==> config.mk <==
export PLATFORM = ihp-sg13g2
export DESIGN_NAME = rotator_engine
export DESIGN_NICKNAME = d
export VERILOG_FILES = /design/src/rtl/rotator_engine_pkg.sv /design/src/rtl/rotator_engine_step.sv /design/src/rtl/rotator_engine.sv
export SDC_FILE = /design/constraint.sdc
export NUM_CORES = 1
export LEC_CHECK = 0
export BUFFER_PORTS_ARGS = -buffer_cell sg13g2_buf_2
export CORE_MARGIN = 22
export CORE_UTILIZATION = 40
export DETAILED_ROUTE_END_ITERATION = 8
export PLACE_DENSITY = 0.6
export SLEW_MARGIN = 20
export SYNTH_ARGS = -nofsm -noshare
export SYNTH_HDL_FRONTEND = slang
export SYNTH_SLANG_ARGS = --single-unit
==> constraint.sdc <==
create_clock -name clk -period 2.8 [get_ports clk]
set_input_delay 0.42 -clock clk [delete_from_list [all_inputs] [get_ports clk]]
set_output_delay 0.42 -clock clk [all_outputs]
set_load 0.02 [all_outputs]
==> src/rtl/rotator_engine_pkg.sv <==
// Shared op codes and FSM state encoding for the rotator engine.
package rotator_engine_pkg;

  localparam logic [2:0] OP_LOAD = 3'b000;
  localparam logic [2:0] OP_ROR  = 3'b001;
  localparam logic [2:0] OP_ROL  = 3'b010;
  localparam logic [2:0] OP_SRL  = 3'b011;
  localparam logic [2:0] OP_SLL  = 3'b100;
  localparam logic [2:0] OP_SRA  = 3'b101;

  typedef enum logic {
    ST_IDLE = 1'b0,
    ST_RUN  = 1'b1
  } state_e;

endpackage

==> src/rtl/rotator_engine_step.sv <==
// One combinational move of up to STEP positions on the data word.
// Sign fill for op 101 exists only when ROTATOR_ENGINE_SRA_EN is defined; otherwise op 101 behaves as SRL.
module rotator_engine_step
  import rotator_engine_pkg::*;
#(
  parameter int WIDTH = 100,
  parameter int STEP  = 4,
  parameter int S_W   = $clog2(STEP + 1)
) (
  input  logic [WIDTH-1:0] q_i,
  input  logic [2:0]       op_i,
  input  logic [S_W-1:0]   s_i,
  output logic [WIDTH-1:0] q_o,
  output logic             carry_o
);

  logic [31:0]      s_ext;
  logic [31:0]      back;
  logic [WIDTH-1:0] shl;
  logic [WIDTH-1:0] shr;
  logic [WIDTH-1:0] out_hi;
  logic [WIDTH-1:0] out_lo;
  logic [WIDTH-1:0] r_tmp;
  logic             carry_l;
  logic             carry_r;

  // Shift amounts of WIDTH or more give zero, so s_i==0 degrades safely.
  always_comb begin
    s_ext   = 32'(s_i);
    back    = 32'(WIDTH) - s_ext;
    shl     = q_i << s_ext;
    shr     = q_i >> s_ext;
    out_hi  = q_i >> back;
    out_lo  = q_i << back;
    r_tmp   = q_i >> (s_ext - 32'd1);
    carry_l = out_hi[0];
    carry_r = r_tmp[0];
    q_o     = q_i;
    carry_o = 1'b0;
    case (op_i)
      OP_ROL: begin
        q_o     = shl | out_hi;
        carry_o = carry_l;
      end
      OP_SLL: begin
        q_o     = shl;
        carry_o = carry_l;
      end
      OP_ROR: begin
        q_o     = shr | out_lo;
        carry_o = carry_r;
      end
`ifdef ROTATOR_ENGINE_SRA_EN
      OP_SRL: begin
        q_o     = shr;
        carry_o = carry_r;
      end
      OP_SRA: begin
        q_o     = shr | (q_i[WIDTH-1] ? ~({WIDTH{1'b1}} >> s_ext) : '0);
        carry_o = carry_r;
      end
`else
      OP_SRL, OP_SRA: begin
        q_o     = shr;
        carry_o = carry_r;
      end
`endif
      default: begin
        q_o     = q_i;
        carry_o = 1'b0;
      end
    endcase
  end

endmodule

==> src/rtl/rotator_engine.sv <==
// Multi-cycle rotate/shift engine with valid/ready command intake.
// Optional arithmetic shift right enabled by ROTATOR_ENGINE_SRA_EN.
//
// state   | meaning
// IDLE    | cmd_ready high; LOAD/NOP/zero-amount commands complete here
// RUN     | moving min(remaining, STEP) bits per clock, commands ignored
module rotator_engine
  import rotator_engine_pkg::*;
#(
  parameter int WIDTH = 100,
  parameter int STEP  = 4,
  parameter int AMT_W = $clog2(WIDTH) + 2
) (
  input  logic             clk,
  input  logic             rst_n,
  input  logic             cmd_valid,
  output logic             cmd_ready,
  input  logic [2:0]       cmd_op,
  input  logic [AMT_W-1:0] cmd_amt,
  input  logic [WIDTH-1:0] load_data,
  output logic [WIDTH-1:0] q,
  output logic             carry_out,
  output logic             done
);

  localparam int S_W = $clog2(STEP + 1);

  state_e           state_q, state_d;
  logic [AMT_W-1:0] rem_q, rem_d;
  logic [2:0]       op_q, op_d;
  logic [WIDTH-1:0] q_q, q_d;
  logic             carry_q, carry_d;
  logic             done_q, done_d;

  logic [AMT_W-1:0] eff;
  logic [S_W-1:0]   step_s;
  logic [WIDTH-1:0] step_q;
  logic             step_c;

  always_comb begin
    eff = '0;
    case (cmd_op)
      OP_ROR, OP_ROL:         eff = cmd_amt % AMT_W'(WIDTH);
      OP_SRL, OP_SLL, OP_SRA: eff = (cmd_amt > AMT_W'(WIDTH)) ? AMT_W'(WIDTH) : cmd_amt;
      default:                eff = '0;
    endcase
  end

  assign step_s = (rem_q > AMT_W'(STEP)) ? S_W'(STEP) : S_W'(rem_q);

  rotator_engine_step #(
    .WIDTH (WIDTH),
    .STEP  (STEP),
    .S_W   (S_W)
  ) u_step (
    .q_i     (q_q),
    .op_i    (op_q),
    .s_i     (step_s),
    .q_o     (step_q),
    .carry_o (step_c)
  );

  always_comb begin
    state_d = state_q;
    rem_d   = rem_q;
    op_d    = op_q;
    q_d     = q_q;
    carry_d = carry_q;
    done_d  = 1'b0;
    case (state_q)
      ST_IDLE: begin
        if (cmd_valid) begin
          if (cmd_op == OP_LOAD) begin
            q_d    = load_data;
            done_d = 1'b1;
          end else if (eff != '0) begin
            state_d = ST_RUN;
            rem_d   = eff;
            op_d    = cmd_op;
          end else begin
            done_d = 1'b1;
          end
        end
      end
      ST_RUN: begin
        q_d     = step_q;
        carry_d = step_c;
        rem_d   = rem_q - AMT_W'(step_s);
        if (rem_d == '0) begin
          state_d = ST_IDLE;
          done_d  = 1'b1;
        end
      end
      default: state_d = ST_IDLE;
    endcase
  end

  always_ff @(posedge clk or negedge rst_n) begin
    if (!rst_n) begin
      state_q <= ST_IDLE;
      rem_q   <= '0;
      op_q    <= OP_LOAD;
      q_q     <= '0;
      carry_q <= 1'b0;
      done_q  <= 1'b0;
    end else begin
      state_q <= state_d;
      rem_q   <= rem_d;
      op_q    <= op_d;
      q_q     <= q_d;
      carry_q <= carry_d;
      done_q  <= done_d;
    end
  end

  assign cmd_ready = (state_q == ST_IDLE);
  assign q         = q_q;
  assign carry_out = carry_q;
  assign done      = done_q;

endmodule

==> impl_metrics.toml, run 1 <==
[timing]
max_freq_mhz = 439
slew_headroom_pct = 81.0
hold_violations = 0
worst_pin_slew_ns = 0.475
final.setup.tns_ns = 0
min_period_ns = 2.28
slew_viol_final = 0
drv_fanout = 1
finalCritPeriodShare_pct = 81.4
setup_ws_ns = 0.520
setup_viol = 0
fin_skew_ns = 0.0156
rsz0062_at_grt = "false"

[worst_setup_path]
critical-path-slowest-cell = "nor4_2"
cp_max_fo = 8
arrival_ns = 2.53
crit_chain = "nor4_2, nand3_1, nor2_2, buf_1, buf_1, mux2_1, mux2_1, mux2_1, a21oi_1, o21ai_1"
endpoint_kind = "flip-flop"
path_class = "reg -> reg"
critPathLaunchType = "flip-flop"
slowest_delay_ns = 0.30
crit_top_cell = "mux2_1"
worst-path-buf-inv = 2
cp_top_family = "simple AND/OR/NAND/NOR gates"
worstPathRequired_ns = 3.05

[place]
portBuffers = 217
hpwl_um = 57500
gp_congestion = 0.547
place_ws_ns = 0.463

[floorplan]
die_h_um = 295
initial_utilization_pct = 40.3
nWellTaps = 0
dieWidth_um = 295
die_area_um2 = 87200
fp-row-count = 66
io_pins = 218
core_area_um2 = 62600

[final_layout]
num-nets-final = 2215
antenna_cells = 0
drive_gt1_share_pct = 14.9
area_growth_pct = 10.7

[drt]
ant_nets = 0
route.vias.total = 14800
wl_metal3_um = 33700
drtIter0Drc = 1052
wl_metal4_um = 3450
dr.pass1.iters = 4
viasPerCell = 7.02
drt_wl_total_um = 72300
wl_per_cell_um = 34.2
post-route-drc-count = 0
wirelength_metal2_um = 35000

[min_path]
holdCritPathClass = "in -> reg"

[global_route]
grt_pass1_wl_um = 109000
grt_max_degree = 17
grt_usage_pct = 10.6
antenna_found_initial = 0
grt_pass1_vias = 14800
grt_overflow = 0

[yosys]
avgSynthCellArea_um2 = 13.8
synth-seq-area-share_pct = 22.3
synth.net_count = 1944
synth_area_leaders = "dfrbpq_1, mux4_1, mux2_1, a21oi_1, o21ai_1"
syn-cell-area_um2 = 25200
ys.flop_type = "dfrbpq_1"
synth_seq_cells = 115
synth_cell_type_count = 41
synthTopCellsByCount = "nand2_1, a21oi_1, o21ai_1"
yosysWarnings = 1
post-synth-top-count-cell = "nand2_1"
synth_top_cell_by_area = "dfrbpq_1"
netlist.area_leader.share_pct = 22.3
syn_inst = 1829

[clock_network]
cts-root-buf = "buf_8"
cts_tree = "done"
clock-sinks = 115
cts-resized-gates = 0
clkLatencyLatePin_ns = 0.38
cts_buffers = 49
cts_setup_buffers = 0
htreeDepth = 5
clk_transition_reported_paths_ns = 0.03
cts_buffer_depth = 3
cts_hold_buffers = 0

[job]
cap_viol_max_count = 0

[power_and_ir_drop]
ir_drop_uv = 4100
power.leakage_uw = 2.31
powerDensity_nw_per_um2 = 171

[outcome]
status = "finished, violations left"
violations = "max-fanout violations"
-- path summary, 6_finish.rpt --
kind | from | endpoint | slack, ns | depth (start not counted)
worst max register to register | rem_q[4]$_DFFE_PN0P_ | q[15]$_DFFE_PN0P_ | 0.52 | 10
worst min-delay path | cmd_valid | done$_DFF_PN0_ | 0.25 | 3
max in group asynchronous | rst_n | rem_q[7]$_DFFE_PN0P_ | 1.74 | 4
min in group asynchronous | rst_n | q[78]$_DFFE_PN0P_ | 0.34 | 1
worst max-delay path | rem_q[4]$_DFFE_PN0P_ | q[15]$_DFFE_PN0P_ | 0.52 | 10
worst min register to register | q[64]$_DFFE_PN0P_ | q[64]$_DFFE_PN0P_ | 0.29 | 2
-- area by class of cell --
cell class	instances	area, um^2
fill	3949	34700
multi-input combinational	1389	16400
sequential	115	5630
timing repair buffer	501	4140
clock buffer	49	1500
inverter	44	245
clock inverter	13	70.8
-- cells in the final DEF (no fill, tap or decap), types with 2 or more instances in the layout --
master    count
buf_1       261
buf_2       232
nand2_1     224
a21oi_1     223
o21ai_1     214
nor2_1      170
mux2_1      133
dfrbpq_1    115
mux4_1       92
nand3_1      68
inv_1        54
and3_1       36
buf_8        36
nor3_1       34
nor2b_1      30
and2_1       29
a22oi_1      25
a221oi_1     21
a21o_1       16
buf_16       16
nand2b_1     14
or2_1         9
a21oi_2       6
nor4_1        6
nand4_1       6
nand3b_1      5
buf_4         5
nor2_2        4
and4_1        4
mux2_2        4
inv_2         3
nor4_2        2
or3_1         2
nor3_2        2
nand2b_2      2
xor2_1        2
xnor2_1       2
-- state kept, by name, indices dropped and copies added (netlist names) --
| register | cells |
|---|---|
| carry_out | 1 |
| rem_q | 9 |
| op_q | 3 |
| done | 1 |
| q | 100 |
| state_q | 1 |
-- worst register-to-register path: cells and delay by family (launching register included) --
family / cells / stage delay (ns)
AO/OA/AOI/OAI: 2 / 0.18
buffers and inverters: 2 / 0.47
flip-flops: 1 / 0.21
multiplexers: 3 / 0.48
AND/OR/NAND/NOR: 3 / 0.83
-- kinds of logic after synthesis --
group / count (synthesis) / synth area share (%)
XOR/XNOR: 4 / 0.230
flip-flops: 115 / 22.3
AND/OR/NAND/NOR: 651 / 21.6
multiplexers: 229 / 23.8
buffers and inverters: 325 / 12.9
AO/OA/AOI/OAI: 505 / 19.1
-- report_power, final --
part | switching (uW) | internal, uW | total [uW]
clock network | 756 | 1710 | 2460
registers | 0 | 2140 | 2140
logic | 95.9 | 84.9 | 181
-- metrics by stage --
step	area, um^2	total power [uW]	std cells	util (%)	hold WS (ns)
CTS	27900	4790	2111	44.6	0.217
global placement	26400	2330	2049	42.1	0.286
finish	27900	4790	2111	44.6	0.253
detailed placement	26400	2330	2049	42.1	0.285
floorplan	25200	2260	1829	-	0.267
global route	27900	4910	2111	44.6	0.209
-- routing by layer --
| layer | part of all wire (%) | vias up | global-route usage [%] |
|---|---|---|---|
| Metal2 | 48 | 7094 | 25.2 |
| Metal5 | 0.21 | - | 0 |
| Metal3 | 47 | 539 | 17.5 |
| Metal1 | - | 7162 | - |
| Metal4 | 4.8 | 16 | 0.328 |
(Power assumes the default switching activity.)
==> run 2, diff against run 1 <==
==> constraint.sdc (replaced) <==
create_clock -name clk -period 2.4 [get_ports clk]
set_input_delay 0.36 -clock clk [delete_from_list [all_inputs] [get_ports clk]]
set_output_delay 0.36 -clock clk [all_outputs]
set_load 0.02 [all_outputs]
==> impl_metrics.toml, run 2 (synthesis results as in run 1) <==
[outcome]
status = "finished, violations left"
violations = "max-fanout violations"

[clock_network]
cts_buffers = 49
cts_setup_buffers = 0
cts-root-buf = "buf_8"
htreeDepth = 5
cts_tree = "done"
clkLatencyLatePin_ns = 0.38
cts_hold_buffers = 0
cts_buffer_depth = 3
clock-sinks = 115
clk_transition_reported_paths_ns = 0.02
cts-resized-gates = 0

[place]
gp_congestion = 0.538
hpwl_um = 57000
portBuffers = 217
place_ws_ns = 0.207

[drt]
dr.pass1.iters = 4
route.vias.total = 14600
drtIter0Drc = 1048
viasPerCell = 6.86
drt_wl_total_um = 72200
ant_nets = 0
post-route-drc-count = 0
wl_per_cell_um = 33.9

[worst_setup_path]
r2r_slack_ns = 0.26
cp_top_family = "simple AND/OR/NAND/NOR gates"
worst-path-buf-inv = 3
worstPathRequired_ns = 2.66
critical-path-slowest-cell = "and4_1"
endpoint_kind = "flip-flop"
arrival_ns = 2.40
path_class = "reg -> reg"
crit_chain = "nor4_2, and4_1, buf_8, buf_1, buf_1, nor2_1, a21oi_1, mux4_1, a21oi_1, a21oi_1, a21o_1"
crit_top_cell = "a21oi_1"
critPathLaunchType = "flip-flop"
cp_max_fo = 8
slowest_delay_ns = 0.39

[floorplan]
core_area_um2 = 62600
initial_utilization_pct = 40.3
nWellTaps = 0
io_pins = 218
die_area_um2 = 87200
die_h_um = 295
fp-row-count = 66
dieWidth_um = 295

[timing]
rsz0062_at_grt = "false"
fin_skew_ns = 0.00845
slew_viol_final = 0
min_period_ns = 2.14
worst_pin_slew_ns = 0.489
final.setup.tns_ns = 0
finalCritPeriodShare_pct = 89.2
hold_violations = 0
setup_ws_ns = 0.260
setup_viol = 0
max_freq_mhz = 467
slew_headroom_pct = 80.5
drv_fanout = 1

[power_and_ir_drop]
powerDensity_nw_per_um2 = 199
ir_drop_uv = 5880
power.leakage_uw = 2.29

[final_layout]
num-fill-cells = 3960
layout_commonest_cell = "buf_1"
num-nets-final = 2230
area_growth_pct = 11.3
largest_register_ffs = 100
mostFrequentLayoutCells = "buf_1, buf_2, nand2_1"
drive_gt1_share_pct = 15.5
antenna_cells = 0

[global_route]
grt_usage_pct = 10.5
grt_pass1_wl_um = 108000
grt_pass1_vias = 14500
grt_overflow = 0
grt_max_degree = 17
antenna_found_initial = 0

[min_path]
holdCritPathClass = "in -> reg"

[job]
cap_viol_max_count = 0
==> run 2: cell count changes in the layout (fill, tap and decap cells not counted), sizes merged <==
cell,previous run,this run
buf,550,565
==> run 2: worst paths after layout <==
check                                           from                   end  cells past startpoint
worst max-delay path            rem_q[4]$_DFFE_PN0P_     q[71]$_DFFE_PN0P_                     11
worst min-delay path                   load_data[51]     q[51]$_DFFE_PN0P_                      3
worst max register to register  rem_q[4]$_DFFE_PN0P_     q[71]$_DFFE_PN0P_                     11
worst min register to register  rem_q[8]$_DFFE_PN0P_  rem_q[8]$_DFFE_PN0P_                      2
max in group asynchronous                      rst_n     q[16]$_DFFE_PN0P_                      4
min in group asynchronous                      rst_n     q[68]$_DFFE_PN0P_                      1
==> run 2: cell type report <==
| class | count | area (um^2) | area share, % |
|---|---|---|---|
| inverter | 44 | 245 | 0.872 |
| clock inverter | 13 | 70.8 | 0.252 |
| timing repair buffer | 516 | 4280 | 15.2 |
| clock buffer | 49 | 1500 | 5.36 |
| multi-input combinational | 1389 | 16400 | 58.2 |
| sequential | 115 | 5630 | 20.1 |
==> run 2: stage by stage <==
step | hold WS (ns) | utilization [%] | area, um^2 | std cells | total power (uW)
after global routing | 0.145 | 44.8 | 28100 | 2126 | 5730
after detailed placement | 0.284 | 42.3 | 26500 | 2064 | 2720
after floorplan | 0.267 | - | 25200 | 1829 | 2640
final | 0.192 | 44.8 | 28100 | 2126 | 5590
after global placement | 0.281 | 42.3 | 26500 | 2064 | 2720
after CTS | 0.137 | 44.8 | 28100 | 2126 | 5600
==> run 2: per-layer routing <==
| layer | vias to the layer above | track usage [%] | wire (um) |
|---|---|---|---|
| Metal5 | - | 0.0545 | 148 |
| Metal2 | 6908 | 25.5 | 35300 |
| Metal1 | 7162 | - | - |
| Metal4 | 8 | 0.0587 | 3230 |
| Metal3 | 501 | 17.3 | 33500 |
==> run 2: power by group <==
part / switching (uW) / internal (uW) / total [uW]
combinational: 112 / 100 / 212
clock: 887 / 1990 / 2880
sequential: 0 / 2500 / 2500
total: 999 / 4590 / 5590
==> run 2: worst register-to-register path: cells and delay by family (launching register included) <==
kind,cells,stage delay (ns)
buf+inv,3,0.43
compound gates,4,0.43
simple gates,3,0.74
mux,1,0.21
flops,1,0.21
==> run 3, diff against run 2 <==
--- a/config.mk
+++ b/config.mk
@@ -13,4 +13,5 @@
 export SLEW_MARGIN = 20
 export SYNTH_ARGS = -nofsm -noshare
 export SYNTH_HDL_FRONTEND = slang
+export SYNTH_HIERARCHICAL = 1
 export SYNTH_SLANG_ARGS = --single-unit
==> impl_metrics.toml, run 3 <==
[timing]
setup_ws_ns = 0.105
slew_headroom_pct = 85.7
fin_skew_ns = 0.0108
whs_ns = 0.195
finalCritPeriodShare_pct = 95.6
drv_fanout = 1
rsz0062_at_grt = "true"
setup_viol = 0
min_period_ns = 2.30
slew_viol_final = 0
hold_violations = 0
worst_pin_slew_ns = 0.360
max_freq_mhz = 436

[yosys]
synth-compound-area-share_pct = 19.7
post-synth-top-count-cell = "mux2_1"
yosysWarnings = 4
ys.flop_type = "dfrbpq_1"
syn_inst = 1793
synth_area_leaders = "mux2_1, dfrbpq_1, a22oi_1, nand2_1, o21ai_1"
synth_cell_type_count = 40
synthMuxAreaShare_pct = 28.1
synth-xor-area-share_pct = 0.171
synth_comb_area_leader = "multiplexers"
synth-seq-area-share_pct = 22.2
synth_seq_cells = 115
syn-cell-area_um2 = 25400
synth.net_count = 1908
synthSimpleGateAreaFrac_pct = 19.7
netlist.area_leader.share_pct = 25.1
avgSynthCellArea_um2 = 14.2
synth_top_cell_by_area = "mux2_1"
synthTopCellsByCount = "mux2_1, nand2_1, a22oi_1"

[floorplan]
nWellTaps = 0
die_h_um = 296
dieWidth_um = 296
initial_utilization_pct = 40.4
fp-row-count = 66
die_area_um2 = 87700
io_pins = 218
core_area_um2 = 62900

[worst_setup_path]
critical-path-slowest-cell = "mux2_1"
critPathLaunchType = "flip-flop"
worstPathRequired_ns = 2.65
endpoint_kind = "flip-flop"
crit_chain = "or2_1, nor4_1, nor2b_2, and2_1, and2_1, buf_2, buf_2, buf_2, mux2_1, a22oi_1, nand3_1, and2_1, a21oi_1, o21ai_1"
arrival_ns = 2.54
path_class = "reg -> reg"
cp_max_fo = 8
slowest_delay_ns = 0.21

[outcome]
violations = "max-fanout violations"
status = "finished, violations left"

[global_route]
antenna_found_initial = 0
grt_overflow = 0
grt_pass1_wl_um = 107000
grt_max_degree = 17
grt_usage_pct = 10.2
grt_pass1_vias = 15500

[clock_network]
htreeDepth = 5
cts-root-buf = "buf_8"
clkLatencyLatePin_ns = 0.38
cts_tree = "done"
cts_buffers = 49
cts_hold_buffers = 0
cts_buffer_depth = 3
clk_transition_reported_paths_ns = 0.03
clock-sinks = 115

[power_and_ir_drop]
pwr-share-clk_pct = 18.4
power_frac_seq_pct = 29.5
comb_power_share_pct = 52.1
p_int_uw = 9480
p_switching_uw = 6200
powerDensity_nw_per_um2 = 536
power.leakage_uw = 2.26
p_total_uw = 15700
swShare_pct = 39.5
ir_drop_uv = 10200

[drt]
drt_wl_total_um = 69900
ant_nets = 0
route.vias.total = 15200
post-route-drc-count = 0
wl_per_cell_um = 31.8
dr.pass1.iters = 5
drtIter0Drc = 968
viasPerCell = 6.92

[place]
place_ws_ns = 0.104
gp_congestion = 0.561
portBuffers = 217
hpwl_um = 56100
dpl.cell_count = 2131

[final_layout]
antenna_cells = 0
finish.utilization_pct = 46.5
stdcell_count = 2195
largest_register_ffs = 100
num-fill-cells = 3895
mostFrequentLayoutCells = "mux2_1, buf_2, buf_1"
layout_commonest_cell = "mux2_1"
seq_area_um2 = 5630
multi_input_area_um2 = 17200
num-nets-final = 2299
drive_gt1_share_pct = 16.4
area_growth_pct = 15.1

[min_path]
holdCritPathClass = "in -> reg"

[job]
cap_viol_max_count = 0
[run 3: cell families after synthesis]
group,Yosys count
compound gates,501
xor+xnor,3
buf+inv,214
flops,115
mux,371
simple gates,589
[run 3: final timing paths]
kind                                            from                   end  slack [ns]  depth (start not counted)
worst max-delay path            rem_q[6]$_DFFE_PN0P_     q[62]$_DFFE_PN0P_        0.10                         14
worst min-delay path                   load_data[77]     q[77]$_DFFE_PN0P_        0.20                          3
worst max register to register  rem_q[6]$_DFFE_PN0P_     q[62]$_DFFE_PN0P_        0.10                         14
worst min register to register  rem_q[8]$_DFFE_PN0P_  rem_q[8]$_DFFE_PN0P_        0.29                          2
max in group asynchronous                      rst_n     q[94]$_DFFE_PN0P_        1.48                          4
min in group asynchronous                      rst_n     q[51]$_DFFE_PN0P_        0.28                          1
[run 3: what timing repair did]
action                                  CTS  global route
setup buffers                             0             2
resized for setup                         0            11
endpoints found under the setup margin    0            86
[run 3: metal layers]
metal   wire [um]  vias up  track usage, %
Metal2      33700     7167            24.0
Metal3      33000      545            17.0
Metal4       3180        4           0.405
Metal1          -     7473               -
Metal5         42        -               0
[run 3: layout make-up]
| type | instances | area share (%) |
|---|---|---|
| Multi-Input combinational cell | 1464 | 58.9 |
| Timing Repair Buffer | 542 | 16.2 |
| Inverter | 12 | 0.236 |
| Sequential cell | 115 | 19.3 |
| Clock inverter | 13 | 0.242 |
| Clock buffer | 49 | 5.14 |
[run 3: worst max-delay path: cells and delay by family (launching register included)]
kind                   cells  cell delay [ns]
buffers and inverters      3             0.51
DFF                        1             0.20
muxes                      1             0.21
AOI/OAI and AO/OA          3             0.24
and+or+nand+nor            7             0.98
[run 3: power by group through the flow]
| stage | Combinational [uW] | Clock, uW | Sequential, uW |
|---|---|---|---|
| floorplan | 5640 | 0 | 4600 |
| global placement | 7980 | 0 | 4620 |
| detailed placement | 8030 | 0 | 4640 |
| CTS | 8080 | 2890 | 4630 |
| global route | 8900 | 2990 | 4740 |
| finish | 8170 | 2880 | 4630 |
[run 3: per-stage QoR]
| stage | instance area [um^2] | TNS [ns] |
|---|---|---|
| after global placement | 27600 | 0 |
| after CTS | 29200 | 0 |
| after detailed placement | 27600 | 0 |
| after global routing | 29300 | -0.184 |
| final | 29300 | 0 |
| after floorplan | 25400 | 0 |
